**config.mk**
```make
export PLATFORM = ihp-sg13g2
export DESIGN_NAME = ttc_chanb_frame_decoder
export DESIGN_NICKNAME = d
export VERILOG_FILES = /design/src/rtl/ttc_chanb_frame_decoder.sv
export SDC_FILE = /design/constraint.sdc
export NUM_CORES = 1
export LEC_CHECK = 0
export ABC_AREA = 1
export BUFFER_PORTS_ARGS = -buffer_cell sg13g2_buf_2
export CORE_MARGIN = 22
export CORE_UTILIZATION = 45
export DETAILED_ROUTE_END_ITERATION = 7
export MAX_ROUTING_LAYER = Metal4
export PLACE_DENSITY = 0.77
export SLEW_MARGIN = 20
export SYNTH_ARGS = -nofsm -noshare
export SYNTH_HDL_FRONTEND = slang
export SYNTH_SLANG_ARGS = --single-unit
```
**constraint.sdc**
```tcl
create_clock -name clk -period 4.8 [get_ports clk]
set_clock_uncertainty 0.1 [all_clocks]
set_input_delay 0.96 -clock clk [delete_from_list [all_inputs] [get_ports clk]]
set_output_delay 0.96 -clock clk [all_outputs]
set_load 0.05 [all_outputs]
```
**src/rtl/ttc_chanb_frame_decoder.sv**
```systemverilog
// TTC channel B frame decoder: frames short/long frames from the strobed bit
// stream, checks the short-frame Hamming code and publishes broadcast commands.
module ttc_chanb_frame_decoder #(
  parameter int CNT_W = 16
) (
  input  logic             clk,
  input  logic             reset,
  input  logic             b_bit,
  input  logic             b_strobe,
  input  logic             clear_counters,
  output logic [5:0]       chan_b_info,
  output logic             evt_count_reset,
  output logic             bcnt_reset,
  output logic             chan_b_valid,
  output logic [CNT_W-1:0] hamming_err_count,
  output logic [CNT_W-1:0] stop_err_count,
  output logic [CNT_W-1:0] long_frame_count
);

  typedef enum logic [2:0] {
    S_IDLE, S_FMT, S_SHORT, S_SSTOP, S_LONG, S_LSTOP
  } state_e;

  localparam logic [5:0]       SHORT_LAST = 6'd12;  // 8 data + 5 check bits
  localparam logic [5:0]       LONG_LAST  = 6'd38;  // 39 payload bits
  localparam logic [CNT_W-1:0] CNT_ONE    = {{(CNT_W-1){1'b0}}, 1'b1};

  state_e           state_q, state_d;
  logic [5:0]       bit_cnt_q, bit_cnt_d;
  logic [12:0]      shift_q, shift_d;
  logic [7:0]       data_q;
  logic             valid_q;
  logic [CNT_W-1:0] ham_cnt_q, stop_cnt_q, long_cnt_q;

  logic             load_frame, inc_ham, inc_stop, inc_long;
  logic [7:0]       rx_data;
  logic [4:0]       rx_check;
  logic [3:0]       calc_lo;
  logic             calc_h4, ham_ok;

  // Received word: D7..D0 in the upper bits, H4..H0 in the lower bits.
  assign rx_data  = shift_q[12:5];
  assign rx_check = shift_q[4:0];
  assign calc_lo[0] = rx_data[0] ^ rx_data[1] ^ rx_data[2] ^ rx_data[3];
  assign calc_lo[1] = rx_data[0] ^ rx_data[4] ^ rx_data[5] ^ rx_data[6];
  assign calc_lo[2] = rx_data[1] ^ rx_data[2] ^ rx_data[4] ^ rx_data[5] ^ rx_data[7];
  assign calc_lo[3] = rx_data[1] ^ rx_data[3] ^ rx_data[4] ^ rx_data[6] ^ rx_data[7];
  assign calc_h4    = (^rx_data) ^ (^calc_lo);
  assign ham_ok     = ({calc_h4, calc_lo} == rx_check);

  function automatic logic [CNT_W-1:0] sat_inc(input logic [CNT_W-1:0] v, input logic inc);
    return (inc && (v != '1)) ? v + CNT_ONE : v;
  endfunction

  // NOTE: sequential state uses non-blocking assignments so every register
  // samples pre-edge values, independent of process evaluation order.
  always_ff @(posedge clk) begin
    if (reset) begin
      state_q   <= S_IDLE;
      bit_cnt_q <= '0;
      shift_q   <= '0;
    end else begin
      state_q   <= state_d;
      bit_cnt_q <= bit_cnt_d;
      shift_q   <= shift_d;
    end
  end

  // NOTE: every comb output gets a default first so no path infers a latch.
  always_comb begin
    state_d   = state_q;
    bit_cnt_d = bit_cnt_q;
    shift_d   = shift_q;
    if (b_strobe) begin
      unique case (state_q)
        S_IDLE:  if (!b_bit) state_d = S_FMT;
        S_FMT: begin
          bit_cnt_d = '0;
          state_d   = b_bit ? S_LONG : S_SHORT;
        end
        S_SHORT: begin
          shift_d   = {shift_q[11:0], b_bit};
          bit_cnt_d = bit_cnt_q + 6'd1;
          if (bit_cnt_q == SHORT_LAST) state_d = S_SSTOP;
        end
        S_LONG: begin
          bit_cnt_d = bit_cnt_q + 6'd1;
          if (bit_cnt_q == LONG_LAST) state_d = S_LSTOP;
        end
        // A stop bit of 0 is consumed here, never reinterpreted as a start.
        S_SSTOP, S_LSTOP: state_d = S_IDLE;
        default:          state_d = S_IDLE;
      endcase
    end
  end

  always_comb begin
    load_frame = 1'b0;
    inc_ham    = 1'b0;
    inc_stop   = 1'b0;
    inc_long   = 1'b0;
    if (b_strobe) begin
      unique case (state_q)
        S_SSTOP: begin
          if (!b_bit)     inc_stop   = 1'b1;
          else if (ham_ok) load_frame = 1'b1;
          else            inc_ham    = 1'b1;
        end
        S_LSTOP: begin
          if (b_bit) inc_long = 1'b1;
          else       inc_stop = 1'b1;
        end
        default: ;
      endcase
    end
  end

  always_ff @(posedge clk) begin
    if (reset) begin
      data_q  <= '0;
      valid_q <= 1'b0;
    end else begin
      valid_q <= load_frame;
      if (load_frame) data_q <= rx_data;
    end
  end

  // Clear wins over a same-cycle increment; that event is dropped.
  always_ff @(posedge clk) begin
    if (reset || clear_counters) begin
      ham_cnt_q  <= '0;
      stop_cnt_q <= '0;
      long_cnt_q <= '0;
    end else begin
      ham_cnt_q  <= sat_inc(ham_cnt_q, inc_ham);
      stop_cnt_q <= sat_inc(stop_cnt_q, inc_stop);
      long_cnt_q <= sat_inc(long_cnt_q, inc_long);
    end
  end

  assign chan_b_info       = data_q[7:2];
  assign evt_count_reset   = data_q[1];
  assign bcnt_reset        = data_q[0];
  assign chan_b_valid      = valid_q;
  assign hamming_err_count = ham_cnt_q;
  assign stop_err_count    = stop_cnt_q;
  assign long_frame_count  = long_cnt_q;

endmodule

```
**Yosys cells after proc, flatten, opt, wreduce, memory -nomap -nowiden**

Cells that the tools add are included.
W data, S select, Z words.

- Output and inout port bits: 57
- Bits of input ports: 5
- Bits in registers: 79
- Logic and storage cells: 74

- Add/sub/neg operators: 4
- Reductions and logical operators: 13
- Eq/ne operators: 14
- Bitwise gates (word level): 15
- Multiplexer cells: 20

Operator list:

| cell | number |
|---|---|
| $add A16 B1 Y16 const B | 3 |
| $ne A16 B16 Y1 const B | 3 |
| $xor A1 B1 Y1 | 15 |
| $mux W1 | 14 |
| $mux W3 | 4 |
| $pmux W3 S4 | 1 |
| $pmux W6 S2 | 1 |
| $reduce_xor A8 Y1 | 1 |
| $add A6 B1 Y6 const B | 1 |
| $eq A3 B2 Y1 const B | 2 |
| $eq A3 B3 Y1 const B | 2 |
| $eq A6 B4 Y1 const B | 1 |
| $eq A6 B6 Y1 const B | 1 |
| $ne A2 B2 Y1 const B | 3 |
| $eq A5 B5 Y1 | 1 |
| $reduce_and A2 Y1 | 2 |
| $reduce_and A4 Y1 | 1 |
| $reduce_or A2 Y1 | 2 |
| $reduce_xor A4 Y1 | 1 |
| $eq A3 B1 Y1 const B | 1 |
| $logic_and A1 B1 Y1 | 3 |
| $logic_not A3 Y1 | 1 |
| $reduce_bool A2 Y1 | 1 |
| $logic_or A1 B1 Y1 | 1 |

**Logic depth before layout (Yosys ltp)**

- Depth after elaboration: 12
- Gate-level depth with buffers: 14
- Depth with buffers taken out: 14

**Worst setup path after synthesis**

No wires, ideal clock.

- Path type: input to register
- Start: input port b_strobe
- End: register stop_cnt_q[8] (netlist: stop_err_count[8])
- Arrival: 1706 ps
- Data required time: 4579 ps
- Buffers on the path: 0
- Path slack: 2873 ps
- Setup time: 121 ps
- Stages: 9
- Path through: inv_1 -> nor3_2 -> nand2_1 -> nor2_1 -> inv_1 -> nor3_2 -> and2_1 -> nor2_1 -> nor2_1

- Longest elaborated chain between the ends: 2

RTL lines:

| what | line | source |
|---|---|---|
| from (decl) | 9 | `input logic b_strobe,` |
| $mux W1 | 102 | `if (b_strobe) begin` |
| $logic_and A1 B1 Y1 | 52 | `return (inc && (v != '1)) ? v + CNT_ONE : v;` |
| to (signal assigned) | 136 | `stop_cnt_q <= sat_inc(stop_cnt_q, inc_stop);` |
| to (decl) | 33 | `logic [CNT_W-1:0] ham_cnt_q, stop_cnt_q, long_cnt_q;` |

No other way between the ends.
A chain may end at the register's enable or synchronous reset.

**Worst setup path in the final report**

- Start: register long_cnt_q[1] (netlist: long_frame_count[1])
- End: register long_cnt_q[5] (netlist: long_frame_count[5])

- Longest elaborated chain between the ends: 2
- Elaborated cells between the ends (all ways): 3
- Classes of those cells: add/sub: 1; eq/ne: 1; reduce/logical: 1

RTL lines:

| what | line | source |
|---|---|---|
| from (decl) | 33 |  |
| from (signal assigned) | 137 | `long_cnt_q <= sat_inc(long_cnt_q, inc_long);` |
| parallel branches: the longest is 2 deep, another holds $add A16 B1 Y16 | -- |  |

Several ways; the timed one is not identified.

==> run summary <==
Run status = complete, but fails checks
Failing checks = max-fanout violations
Dpl hpwl = 10500 µm
Tap Count = 0
Fin. Hold Viols = 0
Least-Margin Pin Slew = 0.292 ns
Critical-path maximum fanout = 8
First-pass GRT wire length = 21600 µm
Register area share after synthesis = 51.2%
Root Driver = buf_4
CTS sink cnt = 79
Largest family of logic cells by synthesized area = simple AND/OR/NAND/NOR gates
Worst skew pair latency = 0.33 ns
CTS tree = done
Biggest cell delay along the critical path = 0.25 ns
DRT Wirelength = 13100 µm
Peak VDD IR = 1330 µV
Primary FF master, synth = dfrbpq_1
Worst path cell trace = nand2_2 > nor3_2 > nand4_1 > nor3_2 > nand4_1 > nor3_2 > nand3_1 > buf_1 > buf_1 > nand2_1 > nand2_1 > a21oi_1
Worst path arrival time = 2.19 ns
Cell area after synthesis = 0.00755 mm²
Leak = 503 nW
Hold crit path type = flip-flop to flip-flop
Multi-input gate area = 0.00313 mm²
Largest net degree at the start of global routing = 17
Core Footprint = 0.0166 mm²
DRC viols = 0
Initial Util = 45.5%
Area growth, synth to finish = 20.2%
Setup Buffers After CTS = 0
Die area = 0.0301 mm²
Wire per inst = 19.9 µm
Fin crit share = 43.4%
Final Setup Violations = 0
Max Slew Vio Count = 0
GPL Wtd Cong = 0.648
CP Capture Type = flip-flop
Slowest CP cell = nand4_1
Total number of vias = 3442
Synth Register Bits = 79
Vias per cell = 5.22
# hold bufs at CTS = 0
Multiplexer share of the synthesized area = 0%
Synth top area share = 51.2%
Storage element area = 0.00387 mm²
Post-CTS Resized = 0
Post-synthesis simple-gate area fraction = 23.9%
Cell mode on critical path = nor3_2
Fill cells = 955
Synth cell types = 28
Fin nets = 665
FMAX = 480 MHz
Gate Count Post-Synth = 497
Clock transition at path regs = 0.03 ns
Commonest cells post-synth = dfrbpq_1 (79), inv_1 (70), a21oi_1 (59)
Die X = 174 µm
Drt pass-1 iters = 4
Minimum clock period = 2.08 ns
Largest area contributor in the netlist = dfrbpq_1
CP Class = flip-flop to flip-flop
Remaining antenna violation count = 0
I/O pins = 62
IO Port Bufs = 61
Syn_area_per_cell = 15.2 µm²
Pins over their fanout limit = 1
Total power = 0.00159 W
GR Util All Layers = 8.48%
Initial antenna violation count = 0
Gr ovfl total = 0
Vias in the first global route = 3508
Total Neg Setup Slack = 0 ns
Clock Tree Buf Depth = 2
Share of layout cells above drive strength 1 = 17.8%
1st-iter DRT viols = 157
H-Tree Depth = 4
Post-synthesis xor/xnor area fraction = 5.00%
Max-Cap Viols = 0
Standard-cell rows = 34
Largest cells by area after synthesis = dfrbpq_1 (51%), a21oi_1 (7.1%), inv_1 (5.0%)
Warnings, synthesis = 1
Startpoint types = flip-flop
Num CTS Buffers = 17
Post-synthesis compound-gate area fraction = 12.5%
Most common cell in the netlist = dfrbpq_1
Critical Path RT = 4.91 ns
Worst reg2reg setup slack = 2.72 ns
RSZ-0062 raised after global routing = false
Pwr/cell area = 175 mW/mm²
Die extent in y = 174 µm
Antenna Diode Count = 0
Relative slew slack = 88.4%
-- sequential cells by signal, indices dropped and copies added, names as in the netlist --
| signal | count |
|---|---|
| chan_b_valid | 1 |
| bit_cnt_q | 6 |
| shift_q | 13 |
| data_q | 8 |
| state_q | 3 |
| hamming_err_count | 16 |
| long_frame_count | 16 |
| stop_err_count | 16 |
-- metrics by stage --
stage	area [µm²]	hold slack, ns	cells	worst slack [ns]	utilization, %
after global routing	9080	0.207	659	2.51	54.7
after floorplan	8120	0.181	575	2.87	-
final	9080	0.188	659	2.72	54.7
after CTS	9080	0.192	659	2.72	54.7
after global placement	8680	0.177	641	2.54	52.3
after detailed placement	8680	0.179	641	2.47	52.3
-- area by class of cell --
cell class	instances	share of cell area (%)
Inverter	74	4.52
Clock buffer	17	4.32
Clock inverter	1	0.0600
Sequential cell	79	42.6
Multi-Input combinational cell	328	34.5
Timing Repair Buffer	81	7.70
Tie cell	79	6.32
-- worst max-delay path: cells and delay by family, from the launching register on --
family	cells	cell delay (ns)
simple gates	9	1.22
flops	1	0.22
buf+inv	2	0.35
compound gates	1	0.07
-- worst paths after layout --
kind                                          from                                to  cells past startpoint
setup / recovery  long_frame_count[1]$_SDFFE_PP0P_  long_frame_count[5]$_SDFFE_PP0P_                     12
hold / removal              data_q[2]$_SDFFE_PP0P_            data_q[2]$_SDFFE_PP0P_                      2
setup reg to reg  long_frame_count[1]$_SDFFE_PP0P_  long_frame_count[5]$_SDFFE_PP0P_                     12
hold reg to reg             data_q[2]$_SDFFE_PP0P_            data_q[2]$_SDFFE_PP0P_                      2
-- power by group --
part | internal [W] | total [W] | switching [W]
combinational | 0.0000770 | 0.000196 | 0.000119
sequential | 0.000943 | 0.000970 | 0.0000263
clock | 0.000251 | 0.000420 | 0.000168
total | 0.00127 | 0.00159 | 0.000313
-- layout by cell type (no fill, tap or decap) --
cell type and instances:
xor2_1 3, nand2b_1 6, nand4_1 7, a221oi_1 3
nor3_2 8, buf_8 16, nand3_1 22, xnor2_1 23
nor2_2 9, dfrbpq_1 79, nor3_1 28, inv_2 4
nand2_2 13, inv_1 71, buf_4 1, buf_1 20
tiehi 79, and3_1 1, nor2_1 42, buf_2 61
nand2_1 47, nor2b_1 10, nand3b_1 2, a21oi_2 4
and2_1 6, nor4_2 1, a21oi_1 59, o21ai_1 34
-- layer usage --
metal   GRT usage, %  wire length [µm]  vias to the layer above
Metal5             -                 0                        -
Metal3          8.87              5400                       58
Metal2          16.3              7470                     1457
Metal4         0.150               265                        0
Metal1             -                 -                     1927
-- cells by family after synthesis --
family / after synthesis
AO/OA/AOI/OAI: 100
XOR/XNOR: 26
buffers and inverters: 89
flip-flops: 79
other: 1
AND/OR/NAND/NOR: 202
Power figures use the tool's default switching activity.
